File: src/rtl/alu_pkg.sv
// Shared definitions for the ALU result stage: width, opcodes, flag bit
// positions and the stored FIFO entry layout.
package alu_pkg;

  localparam int ALU_W = 16;

  localparam logic [2:0] OP_AND = 3'd0;
  localparam logic [2:0] OP_OR  = 3'd1;
  localparam logic [2:0] OP_XOR = 3'd2;
  localparam logic [2:0] OP_NOT = 3'd3;
  localparam logic [2:0] OP_ADD = 3'd4;
  localparam logic [2:0] OP_SUB = 3'd5;

  localparam int FLAG_N = 3;
  localparam int FLAG_Z = 2;
  localparam int FLAG_C = 1;
  localparam int FLAG_V = 0;

  typedef struct packed {
    logic [ALU_W-1:0] result;
    logic [3:0]       flags;
    logic             err;
  } alu_entry_t;

endpackage

File: src/rtl/alu_result_stage_if.sv
// Handshake and data bundle between the ALU units, the result stage and
// the downstream consumer. The stage uses the slave view; the upstream /
// downstream side uses the master view.
interface alu_result_if import alu_pkg::*; #(
  parameter int WIDTH = ALU_W
);
  logic             in_valid;
  logic             in_ready;
  logic [2:0]       op;
  logic [WIDTH-1:0] and_s;
  logic [WIDTH-1:0] or_s;
  logic [WIDTH-1:0] xor_s;
  logic [WIDTH-1:0] not_s;
  logic [WIDTH-1:0] sum_s;
  logic             sum_cout;
  logic             a_msb;
  logic             b_msb;
  logic             out_valid;
  logic             out_ready;
  logic [WIDTH-1:0] out_result;
  logic [3:0]       out_flags;
  logic             out_err;

  modport slave (
    input  in_valid, op, and_s, or_s, xor_s, not_s, sum_s, sum_cout,
           a_msb, b_msb, out_ready,
    output in_ready, out_valid, out_result, out_flags, out_err
  );

  modport master (
    output in_valid, op, and_s, or_s, xor_s, not_s, sum_s, sum_cout,
           a_msb, b_msb, out_ready,
    input  in_ready, out_valid, out_result, out_flags, out_err
  );
endinterface

File: src/rtl/alu_flag_gen.sv
// Combinational N/Z/C/V flag and reserved-opcode derivation for the
// selected ALU result.
module alu_flag_gen import alu_pkg::*; #(
  parameter int WIDTH = ALU_W
) (
  input  logic [2:0]       op,
  input  logic [WIDTH-1:0] result,
  input  logic             sum_cout,
  input  logic             a_msb,
  input  logic             b_msb,
  output logic [3:0]       flags,
  output logic             err
);

  logic res_msb;
  assign res_msb = result[WIDTH-1];

  // Flags from the result; C/V only meaningful for the adder path.
  always_comb begin
    flags         = '0;
    err           = 1'b0;
    flags[FLAG_N] = res_msb;
    flags[FLAG_Z] = (result == '0);
    case (op)
      OP_AND, OP_OR, OP_XOR, OP_NOT: ;
      OP_ADD: begin
        flags[FLAG_C] = sum_cout;
        flags[FLAG_V] = (a_msb == b_msb) && (res_msb != a_msb);
      end
      OP_SUB: begin
        // b_msb is the un-inverted operand, so overflow needs differing signs.
        flags[FLAG_C] = sum_cout;
        flags[FLAG_V] = (a_msb != b_msb) && (res_msb != a_msb);
      end
      default: err = 1'b1;
    endcase
  end

endmodule

File: src/rtl/alu_result_stage.sv
// Registered output stage of the ALU: selects the unit output by opcode,
// attaches flags, and buffers results in a 2-entry valid/ready FIFO.
module alu_result_stage import alu_pkg::*; (
  input  logic         clk,
  input  logic         rst_n,
  alu_result_if.slave  bus
);

  localparam int WIDTH = ALU_W;

  logic [WIDTH-1:0] sel_result;
  logic [3:0]       new_flags;
  logic             new_err;

  alu_entry_t       mem [2];
  logic             wr_ptr;
  logic             rd_ptr;
  logic [1:0]       count;
  logic             push;
  logic             pop;

  // Pick the unit output named by the opcode; reserved opcodes give zero.
  always_comb begin
    sel_result = '0;
    case (bus.op)
      OP_AND:  sel_result = bus.and_s;
      OP_OR:   sel_result = bus.or_s;
      OP_XOR:  sel_result = bus.xor_s;
      OP_NOT:  sel_result = bus.not_s;
      OP_ADD:  sel_result = bus.sum_s;
      OP_SUB:  sel_result = bus.sum_s;
      default: sel_result = '0;
    endcase
  end

  alu_flag_gen #(.WIDTH(WIDTH)) u_flag_gen (
    .op       (bus.op),
    .result   (sel_result),
    .sum_cout (bus.sum_cout),
    .a_msb    (bus.a_msb),
    .b_msb    (bus.b_msb),
    .flags    (new_flags),
    .err      (new_err)
  );

  // Handshake decode; every output comes from registered state only.
  assign bus.in_ready   = (count != 2'd2);
  assign bus.out_valid  = (count != 2'd0);
  assign push           = bus.in_valid && bus.in_ready;
  assign pop            = bus.out_valid && bus.out_ready;
  assign bus.out_result = mem[rd_ptr].result;
  assign bus.out_flags  = mem[rd_ptr].flags;
  assign bus.out_err    = mem[rd_ptr].err;

  // FIFO storage, pointers and occupancy; storage clears on reset too.
  always_ff @(posedge clk or negedge rst_n) begin
    if (!rst_n) begin
      for (int i = 0; i < 2; i++) mem[i] <= '0;
      wr_ptr <= 1'b0;
      rd_ptr <= 1'b0;
      count  <= 2'd0;
    end else begin
      if (push) begin
        mem[wr_ptr] <= '{result: sel_result, flags: new_flags, err: new_err};
        wr_ptr      <= ~wr_ptr;
      end
      if (pop) rd_ptr <= ~rd_ptr;
      case ({push, pop})
        2'b10:   count <= count + 2'd1;
        2'b01:   count <= count - 2'd1;
        default: count <= count;
      endcase
    end
  end

endmodule

File: src/flat_wrapper.sv
// flat-port wrapper written by rule: the top's interface ports become plain ports
module alu_result_stage_flat import alu_pkg::*;
  (clk, rst_n, bus_in_valid, bus_op, bus_and_s, bus_or_s, bus_xor_s, bus_not_s, bus_sum_s, bus_sum_cout, bus_a_msb, bus_b_msb, bus_out_ready, bus_in_ready, bus_out_valid, bus_out_result, bus_out_flags, bus_out_err);
  alu_result_if #(.WIDTH(ALU_W)) bus_i ();
  input  logic clk;
  input  logic rst_n;
  input wire logic [$bits(bus_i.in_valid)-1:0] bus_in_valid;
  input wire logic [$bits(bus_i.op)-1:0] bus_op;
  input wire logic [$bits(bus_i.and_s)-1:0] bus_and_s;
  input wire logic [$bits(bus_i.or_s)-1:0] bus_or_s;
  input wire logic [$bits(bus_i.xor_s)-1:0] bus_xor_s;
  input wire logic [$bits(bus_i.not_s)-1:0] bus_not_s;
  input wire logic [$bits(bus_i.sum_s)-1:0] bus_sum_s;
  input wire logic [$bits(bus_i.sum_cout)-1:0] bus_sum_cout;
  input wire logic [$bits(bus_i.a_msb)-1:0] bus_a_msb;
  input wire logic [$bits(bus_i.b_msb)-1:0] bus_b_msb;
  input wire logic [$bits(bus_i.out_ready)-1:0] bus_out_ready;
  output wire logic [$bits(bus_i.in_ready)-1:0] bus_in_ready;
  output wire logic [$bits(bus_i.out_valid)-1:0] bus_out_valid;
  output wire logic [$bits(bus_i.out_result)-1:0] bus_out_result;
  output wire logic [$bits(bus_i.out_flags)-1:0] bus_out_flags;
  output wire logic [$bits(bus_i.out_err)-1:0] bus_out_err;
  assign bus_i.in_valid = bus_in_valid;
  assign bus_i.op = bus_op;
  assign bus_i.and_s = bus_and_s;
  assign bus_i.or_s = bus_or_s;
  assign bus_i.xor_s = bus_xor_s;
  assign bus_i.not_s = bus_not_s;
  assign bus_i.sum_s = bus_sum_s;
  assign bus_i.sum_cout = bus_sum_cout;
  assign bus_i.a_msb = bus_a_msb;
  assign bus_i.b_msb = bus_b_msb;
  assign bus_i.out_ready = bus_out_ready;
  assign bus_in_ready = bus_i.in_ready;
  assign bus_out_valid = bus_i.out_valid;
  assign bus_out_result = bus_i.out_result;
  assign bus_out_flags = bus_i.out_flags;
  assign bus_out_err = bus_i.out_err;
  alu_result_stage u_core (.clk(clk), .rst_n(rst_n), .bus(bus_i));
endmodule
File: config.mk
export PLATFORM = asap7
export DESIGN_NAME = alu_result_stage_flat
export DESIGN_NICKNAME = d
export VERILOG_FILES = /design/src/rtl/alu_pkg.sv /design/src/rtl/alu_result_stage_if.sv /design/src/rtl/alu_flag_gen.sv /design/src/rtl/alu_result_stage.sv /design/src/flat_wrapper.sv
export SDC_FILE = /design/constraint.sdc
export NUM_CORES = 1
export LEC_CHECK = 0
export BUFFER_PORTS_ARGS = -buffer_cell BUFx2_ASAP7_75t_R
export CORE_ASPECT_RATIO = 0.7
export CORE_MARGIN = 1.5
export CORE_UTILIZATION = 48
export CORNER = TC
export CTS_CLUSTER_SIZE = 28
export DETAILED_ROUTE_END_ITERATION = 8
export HOLD_SLACK_MARGIN = 10.0
export PLACE_DENSITY = 0.91
export SETUP_SLACK_MARGIN = 15.0
export SKIP_CTS_REPAIR_TIMING = 1
export SYNTH_ARGS = -nofsm -noshare
export SYNTH_HDL_FRONTEND = slang
export SYNTH_SLANG_ARGS = --single-unit
File: constraint.sdc
# times in ps, capacitances in fF
create_clock -name clk -period 260 [get_ports clk]
set_clock_uncertainty 10 [all_clocks]
set_input_delay 52 -clock clk [delete_from_list [all_inputs] [get_ports clk]]
set_output_delay 52 -clock clk [all_outputs]
set_load 0.5 [all_outputs]
### Yosys cells after proc, flatten, opt, wreduce, memory -nomap -nowiden

Index checks and enable logic that the tools add are counted.

| word-level totals | value |
|---|---|
| bits of input ports | 90 |
| logic and storage cells | 50 |
| flip-flop bits (word level) | 46 |
| output and inout bits | 23 |

| cells by class | value |
|---|---|
| bitwise logic cells | 4 |
| multiplexer cells | 10 |
| eq/ne operators | 11 |
| reduce and logical (&&, ||, !) cells | 11 |
| add/sub/neg operators | 2 |
| order comparisons | 3 |

Operators by type and width:

| kind | count |
|---|---|
| two-way mux 21 bit | 4 |
| case mux 16 bit (5 select lines) | 1 |
| bitwise mux 42 bit | 1 |
| demux 21 bit (select 1 bit) | 1 |
| zero test 16 bit | 1 |
| case mux 2 bit (2 select lines) | 2 |
| == test 3 x 2 -> 1 bit (second input constant) | 2 |
| == test 3 bit (second input constant) | 2 |
| OR reduction 6 bit | 1 |
| logical AND 1 bit | 5 |
| >= comparator 2 bit (second input constant) | 2 |
| NOT 1 -> 2 bit | 2 |
| nonzero test 2 bit | 2 |
| == test 3 x 1 -> 1 bit (second input constant) | 1 |
| zero test 3 bit | 1 |
| adder 2 x 1 -> 2 bit (second input constant) | 1 |
| == test 2 x 1 -> 1 bit (second input constant) | 1 |
| == test 2 bit (second input constant) | 1 |
| less-than comparator 2 x 1 -> 1 bit (second input constant) | 1 |
| != test 1 bit | 2 |
| != test 2 bit (second input constant) | 1 |
| NOT 1 bit | 2 |
| OR reduction 2 bit | 1 |
| subtractor 2 x 1 -> 2 bit (second input constant) | 1 |
| 2 further kinds | 2 |

### Logic depth before layout (Yosys ltp)

Gate-level depths: netlist of run 1.

| logic depth | value |
|---|---|
| word-level depth | 7 |
| depth in mapped cells | 9 |
| gate-level depth less buffers | 6 |

### Cells and area by module

Synthesis of run 1 repeated with hierarchy kept, for this count alone.

| unflattened totals | value |
|---|---|
| cells, all modules | 385 |
| area total of the unflattened synthesis | 50.170 um^2 |

By module, submodules not included:

| module | area an instance (um^2) | seq. area each (um^2) | times used | cells each |
|---|---|---|---|---|
| alu_result_stage | 48.785 | 17.438 | 1 | 371 |
| alu_flag_gen | 1.385 | 0.000 | 1 | 14 |

### Worst setup path before layout of run 1

Ideal clock, no wire load.

| path | value |
|---|---|
| kind | input to register |
| start point | in bus_op[2] |
| end point | reg u_core.mem[24] (netlist bit) |
| cell stages on the path | 7 |
| library setup time | 21.0 ps |
| buffers on the path | 2 |
| arrival | 245.9 ps |
| setup slack | -16.9 ps |
| required time | 229.0 ps |
| cells stage by stage | BUFx4f BUFx2 AO32x1 AOI21x1 AND4x1 AND3x1 AO32x2 |

| between the ends | value |
|---|---|
| longest elaborated chain between the ends | 5 |
| elaborated cells between the ends (all ways) | 10 |
| those cells by class | eq/ne (5); mux (2); reduce/logical (3) |

RTL lines:

| item | line | RTL |
|---|---|---|
| start: declaration | flat_wrapper.sv:8 | `input wire logic [$bits(bus_i.op)-1:0] bus_op;` |
| == test 3 bit | alu_result_stage.sv:25 | `case (bus.op)` |
| OR reduction 2 bit (no line) | -- |  |
| case mux 16 bit (5 select lines) (*) | alu_result_stage.sv:25 |  |
| zero test 16 bit (*) | alu_flag_gen.sv:23 | `flags[FLAG_Z] = (result == '0);` |
| bitwise mux 42 bit (*) | alu_result_stage.sv:64 | `mem[wr_ptr] <= '{result: sel_result, flags: new_flags, err: new_err};` |
| end signal: indexed assignment | alu_result_stage.sv:64 |  |
| end: declaration | alu_result_stage.sv:15 | `alu_entry_t mem [2];` |

Mark *: on every way between the ends. The rest lies on a longest branch, timed or not.
A chain may end at the register's enable or synchronous reset.

### Final worst setup path of run 1

| path | value |
|---|---|
| start point | reg u_core.rd_ptr |
| end point | out bus_out_flags[2] |

| between the ends | value |
|---|---|
| longest elaborated chain between the ends | 4 |

RTL lines:

| item | line | RTL |
|---|---|---|
| start: declaration | alu_result_stage.sv:17 | `logic rd_ptr;` |
| start signal: assignment | alu_result_stage.sv:67 | `if (pop) rd_ptr <= ~rd_ptr;` |
| NOT 1 -> 2 bit (implied by the code) | alu_result_stage.sv:52 | `assign bus.out_flags = mem[rd_ptr].flags;` |
| two-way mux 21 bit | -- |  |
| two-way mux 21 bit (implied by the code) (2 in series) | alu_result_stage.sv:52 |  |
| end: declaration | flat_wrapper.sv:21 | `output wire logic [$bits(bus_i.out_flags)-1:0] bus_out_flags;` |

No other way between the ends. The select of a mux whose other input is x is not followed.

==> results.md, run 1 <==
- Run status: complete, but fails checks
- Violations in the final reports: negative setup slack
- TritonCTS Buffers: 5
- Final hold viol count: 0
- Share of synthesized registers carrying an async set or reset: 100%
- Count of distinct cell types in the synthesized netlist: 36
- Number of placed instances with taps included: 581
- Commonest non-fill, non-tap cells in the layout: BUFx2, OA21x2, DFFASRHQNx1, TIEHIx1
- Cells along the critical path: BUFx6f -> BUFx6f -> OA21x2 -> BUFx2
- Synthesized-area fraction occupied by and/or/nand/nor cells: 18.9%
- First DRT Iteration DRCs: 80
- Detailed-route wire length per cell: 2.23 um
- Total die area: 169 um^2
- Count of final max-slew check failures: 0
- Post-route antenna net violation count: 0
- Setup crit end kind: output pin
- Area used by multi-input combinational logic: ~27 um^2
- Pin count of the biggest net entering global routing: 45
- Maximum buffer depth of the clock tree: 2
- Weighted congestion reported at the end of routability-driven placement: between 0.5 and 0.6
- Total global-route track usage: 8.90%
- Static Leakage: 49.2 nW
- Clock tree from TritonCTS: built
- Total number of placement rows: 30
- Max FO, Critical Path: 20
- Required time reported for the critical path endpoint: 198 ps
- Number of max-cap violations: 0
- Post-synthesis share of cell area spent on xor and xnor gates: 1.01%
- Layout filler cell count: 482
- Initial Util: 49.6%
- Slew at the pin closest to its max-slew limit: 133 ps
- Cell area after technology mapping: 47.5 um^2
- Min Tclk post-route: 290 ps
- Depth of the CTS H-tree: 2
- Startpoint type of the worst setup path: flip-flop
- First-pass GRT wire length: between 1500 and 2000 um
- Achievable clock frequency: ~3500 MHz
- Via-to-Cell Ratio: 7.05
- Die Y: 11.3 um
- Count of warnings emitted by yosys: 1
- # DRC: 0
- Hold Crit Class: in2async
- Cell repeated most along the worst path: BUFx6f
- Final Power: 1.30 mW
- Pre-CTS setup slack: -44.5 ps
- Final setup vio count: 21
- Worst path top cell family by delay: buffers and inverters
- Worst skew pair latency: 59 ps
- Max transition margin: 58.4%
- Clk sink count: 44
- Post-synthesis cell type with the largest combined area: DFFASRHQNx1
- Compound-gate portion of the synthesized area: 34.9%
- Number of input and output port buffers inserted: around 110
- Via count of the first global-routing pass: 3881
- Total via count after detailed routing: 4280
- Unrepaired setup endpoints after global routing: yes
- Final-stage net count: 636
- Power Dens Cells: 20000 nW/um^2
- Width of the chip: 14.9 um
- Main area contributors after synthesis: DFFASRHQNx1, OA21x2, NAND2x1
- Final wirelength: 1360 um
- Period Utilization, post-route: 111%
- Flip-flop and latch count after synthesis: 44
- Synthesized area per cell: 0.135 um^2
- Ratio of cells with drive above 1 in the final layout: 54.8%
- Register clock-pin slew on the reported worst setup and hold paths: roughly 27 ps
- Primary FF master, synth: DFFASRHQNx1
- Most common library cell in the layout ignoring fill and taps: BUFx2
- Setup slack after layout: -29.7 ps
- Global route overflow: 0
- Area share of the largest cell type after synthesis: between 30% and 40%
- Layout area overhead: 36.8%
- Maximum vdd ir drop: 0.00630 V
- Class of the most critical setup path: reg2out
- Dominant combinational cell family by area after synthesis: compound AO/OA/AOI/OAI gates
- Count of boundary I/O pins: 113
- Arrival time reported for the critical path endpoint: between 200 and 250 ps
- Total iterations of the first detailed-routing run: 3
- Synthesized netlist cell count: about 350
- Post-synthesis adder-cell area fraction: 0%
- Combined buffer and inverter count along the critical path: 3
- Layout Cells excl Fill: 607
- Sequential share of the synthesized area: between 30% and 40%
- Master of the slowest instance on the critical path: DFFASRHQNx1
- Final HPWL from detailed placement: 1030 um
- Crit path largest cell delay: 64 ps
- Core area: around 96 um^2
- Worst hold margin: approximately 15 ps
- Total inserted antenna cells: 0
- Root cell of the clock tree: BUFx4
- FF/Latch Area: approximately 17 um^2
## layer usage
layer	track usage (%)	vias up	wire length, um
M4	6.12	43	264
M1	-	1582	-
M6	0	0	0
M2	18.9	2236	440
M3	16.6	419	610
M7	0	-	0
M5	1.95	0	40
## path summary, 6_finish.rpt
check                                 from          endpoint  slack (ps)  cells after the start
max                          u_core.rd_ptr  bus_out_flags[2]         -30                      4
max in group asynchronous            rst_n    u_core.mem[28]         194                      2
max reg2reg                u_core.count[0]    u_core.mem[27]           7                      7
min reg2reg                 u_core.mem[23]    u_core.mem[23]          49                      1
min in group clk              bus_sum_cout    u_core.mem[23]          20                      4
min                                  rst_n    u_core.mem[32]          15                      2
## power breakdown
| part | internal (mW) | total (mW) | switching [mW] |
|---|---|---|---|
| Combinational | 0.451 | 0.777 | 0.327 |
| Sequential | 0.340 | 0.408 | 0.0682 |
| Clock | 0.0415 | 0.113 | 0.0713 |
| Total | 0.832 | 1.30 | 0.466 |
## Yosys cell counts, types with 2 or more instances
| master | number |
|---|---|
| BUFx6f | 3 |
| AND2x2 | 22 |
| BUFx12f | 4 |
| AO211x2 | 6 |
| AO32x2 | 2 |
| AO22x1 | 3 |
| OR3x1 | 7 |
| AO221x1 | 3 |
| AND4x1 | 8 |
| OA21x2 | 55 |
| DFFASRHQNx1 | 44 |
| XNOR2x2 | 2 |
| OAI21x1 | 3 |
| BUFx4f | 2 |
| NOR2x1 | 2 |
| INVx4 | 2 |
| AOI22x1 | 2 |
| BUFx3 | 4 |
| AO32x1 | 9 |
| AOI21x1 | 6 |
| OA211x2 | 7 |
| BUFx2 | 17 |
| AOI221x1 | 3 |
| AO222x2 | 2 |
| INVx1 | 28 |
| AOI211x1 | 3 |
| NOR3x1 | 4 |
| NAND2x1 | 44 |
| AO21x1 | 43 |
| AND3x1 | 6 |
## worst reg2reg max path, stage delays in order, from the launching register on
cell and delay, ps:
DFFASRHQNx1 65, BUFx3 26, NAND2x2 13, AND2x4 29, NAND2x2 25, BUFx6f 31
NAND2x2 13, OA21x2 24
## logic make-up (layout without fill, tap and decap cells)
group / after synthesis / in the layout
AO/OA/AOI/OAI: 147 / 147
AND/OR/NAND/NOR: 96 / 96
buffers and inverters: 61 / 213
flip-flops: 44 / 44
XOR/XNOR: 3 / 3
other: 1 / 44
## layout make-up
cell class | instances | share of cell area, %
Clock inverter | 3 | 0.426
Sequential cell | 44 | 25.7
Timing Repair Buffer | 174 | 23.6
Clock buffer | 5 | 0.785
Tie cell | 44 | 2.96
Inverter | 31 | 2.31
Multi-Input combinational cell | 246 | 41.5
Tap cell | 60 | 2.69
## metrics by stage
step	TNS, ps	area, um^2	util, %
final	-591	65.0	67.9
after detailed placement	-404	60.5	63.1
after floorplan	-26.4	49.9	-
after CTS	-700	61.3	63.9
after global routing	-709	65.0	67.9
after global placement	-363	60.5	63.1
## registers in the layout, indices dropped and copies added, names as in the netlist
register / count
u_core.count: 2
u_core.mem: 40
u_core.rd_ptr: 1
u_core.wr_ptr: 1
No activity file was read; power rests on OpenSTA's default activity.
==> run 2: changes to the inputs <==
--- a/config.mk
+++ b/config.mk
@@ -14,6 +14,7 @@
 export DETAILED_ROUTE_END_ITERATION = 8
 export HOLD_SLACK_MARGIN = 10.0
 export PLACE_DENSITY = 0.91
+export REMOVE_ABC_BUFFERS = 1
 export SETUP_SLACK_MARGIN = 15.0
 export SKIP_CTS_REPAIR_TIMING = 1
 export SYNTH_ARGS = -nofsm -noshare
==> results.md, run 2 (synthesized netlist as in run 1, its figures left out) <==
- Run status: complete, but fails checks
- Violations in the final reports: negative setup slack
- Cells along the critical path: BUFx6f -> BUFx6f -> NAND2x1 -> OA21x2 -> BUFx2
- Initial Util: 49.6%
- Most congested layer reported by global routing: M2
- Routing usage on M2: between 10% and 20%
- Final hold viol count: 0
- Total iterations of the first detailed-routing run: 4
- Detailed-route wire length per cell: 2.21 um
- Final wirelength: ~1300 um
- Root cell of the clock tree: BUFx4
- Clock tree from TritonCTS: built
- Core area: 95.8 um^2
- Final Power: 1.25 mW
- Weighted congestion reported at the end of routability-driven placement: 0.592
- Total global-route track usage: ~9%
- Total die area: 169 um^2
- Achievable clock frequency: 3440 MHz
- First-pass GRT wire length: 1930 um
- Setup crit end kind: output pin
- Master of the slowest instance on the critical path: DFFASRHQNx1
- Proportion of power drawn by combinational gates: just under 60%
- Total via count after detailed routing: roughly 4200
- Number of input and output port buffers inserted: 112
- Layout area overhead: 34.1%
- Clock network fraction of total power: 9.2%
- Layout filler cell count: 450
- Die Y: 11.3 um
- Min Tclk post-route: 291 ps
- Required time reported for the critical path endpoint: 198 ps
- Flip-flop count of the largest register, all copies and words added: 40
- # DRC: 0
- First DRT Iteration DRCs: between 90 and 100
- Count of final max-slew check failures: 0
- Hold Crit Class: in2reg
- Slew at the pin closest to its max-slew limit: 81.5 ps
- Largest registers: u_core.mem (40), u_core.count (2)
- Arrival time reported for the critical path endpoint: 229 ps
- Final HPWL from detailed placement: 1010 um
- Register clock-pin slew on the reported worst setup and hold paths: 28 ps
- Maximum buffer depth of the clock tree: 2
- Startpoint type of the worst setup path: flip-flop
- Sequential cell fraction of total power: around a third
- Max FO, Critical Path: 11
- Class of the most critical setup path: reg2out
- Post-route antenna net violation count: 0
- M3 usage: 17.2%
- Depth of the CTS H-tree: 2
- Unrepaired setup endpoints after global routing: yes
- Via count of the first global-routing pass: about 3900
- Switching power share of the total: around 36%
- Pin count of the biggest net entering global routing: 45
- Internal: 800 uW
- Maximum vdd ir drop: roughly 0.0046 V
- Final-stage net count: 630
- Count of boundary I/O pins: 113
- Power Dens Cells: 19600 nW/um^2
- Max transition margin: 74.5%
- TritonCTS Buffers: 5
- GR Layer Usage M4: 4.53%
- Total inserted antenna cells: 0
- Crit path largest cell delay: 63 ps
- Cell repeated most along the worst path: BUFx6f
- Number of max-cap violations: 0
- Setup slack after layout: -31.1 ps
- Width of the chip: 14.9 um
- Switching component of the power: roughly 450 uW
- Clk sink count: 44
- Worst path top cell family by delay: buffers and inverters
- Commonest non-fill, non-tap cells in the layout: BUFx2, OA21x2, DFFASRHQNx1, TIEHIx1, AO21x1
- Combined buffer and inverter count along the critical path: 3
- Total number of placement rows: 30
- Via-to-Cell Ratio: ~7.0
- Worst skew pair latency: ~58 ps
- Static Leakage: approximately 47 nW
- Ratio of cells with drive above 1 in the final layout: 53.2%
- Worst hold margin: 18.3 ps
- Global route overflow: 0
- Period Utilization, post-route: 112%
- Final setup vio count: 21
- Most common library cell in the layout ignoring fill and taps: BUFx2
- Most flops, register: u_core.mem
==> run 2: changes by cell type in the layout (fill, tap and decap cells not counted), sizes merged <==
cell | before | now
BUF | 179 | 173
==> run 2: cell type report <==
class / count / area [um^2] / area share (%)
inverters: 31 / 1.49 / 2.33
flip-flops and latches: 44 / 16.7 / 26.2
well taps: 60 / 1.75 / 2.75
clock inverters: 3 / 0.277 / 0.435
clock buffers: 5 / 0.510 / 0.801
tie cells: 44 / 1.92 / 3.02
multi-input cells: 246 / 26.7 / 41.9
repair buffers: 168 / 14.4 / 22.6
==> run 2: power by group through the flow <==
stage / Combinational, mW / Sequential [mW] / Clock, mW
final: 0.728 / 0.402 / 0.115
after global routing: 0.762 / 0.407 / 0.122
after CTS: 0.662 / 0.398 / 0.115
after detailed placement: 0.659 / 0.404 / 0
after global placement: 0.651 / 0.402 / 0
after floorplan: 0.423 / 0.430 / 0
==> run 2: worst reg2reg max path, stage delays in order (launching register included) <==
cell,delay [ps]
DFFASRHQNx1,68
INVx2,20
NAND2x2,14
AND2x4,26
NAND2x2,26
BUFx2,37
OA21x2,30
==> run 2: per-stage QoR <==
| stage | TNS, ps | util, % | std cells | cell area (um^2) | worst slack, ps |
|---|---|---|---|---|---|
| final | -597 | 66.5 | 601 | 63.7 | -31.1 |
| after global placement | -375 | 62.5 | 575 | 59.8 | -39.4 |
| after detailed placement | -442 | 62.5 | 575 | 59.8 | -42.4 |
| after global routing | -722 | 66.5 | 601 | 63.7 | -36.7 |
| after floorplan | -3244 | - | 365 | 46.1 | -120 |
| after CTS | -690 | 63.3 | 583 | 60.6 | -37.4 |
==> run 2: per-layer routing <==
metal,up-vias,wire (um)
M1,1570,-
M2,2172,411
M3,373,614
M4,69,218
M5,0,86
M6,0,0
M7,-,0
==> run 2: path summary, 6_finish.rpt <==
kind                                      to  cells after the start  slack (ps)       startpoint
max reg2reg                   u_core.mem[34]                      6          13  u_core.count[1]
min                           u_core.mem[23]                      4          18     bus_sum_cout
min in group asynchronous     u_core.mem[39]                      4          27            rst_n
max                        bus_out_result[8]                      5         -31    u_core.rd_ptr
max in group asynchronous     u_core.mem[40]                      4         182            rst_n
min reg2reg                   u_core.mem[21]                      1          48   u_core.mem[21]
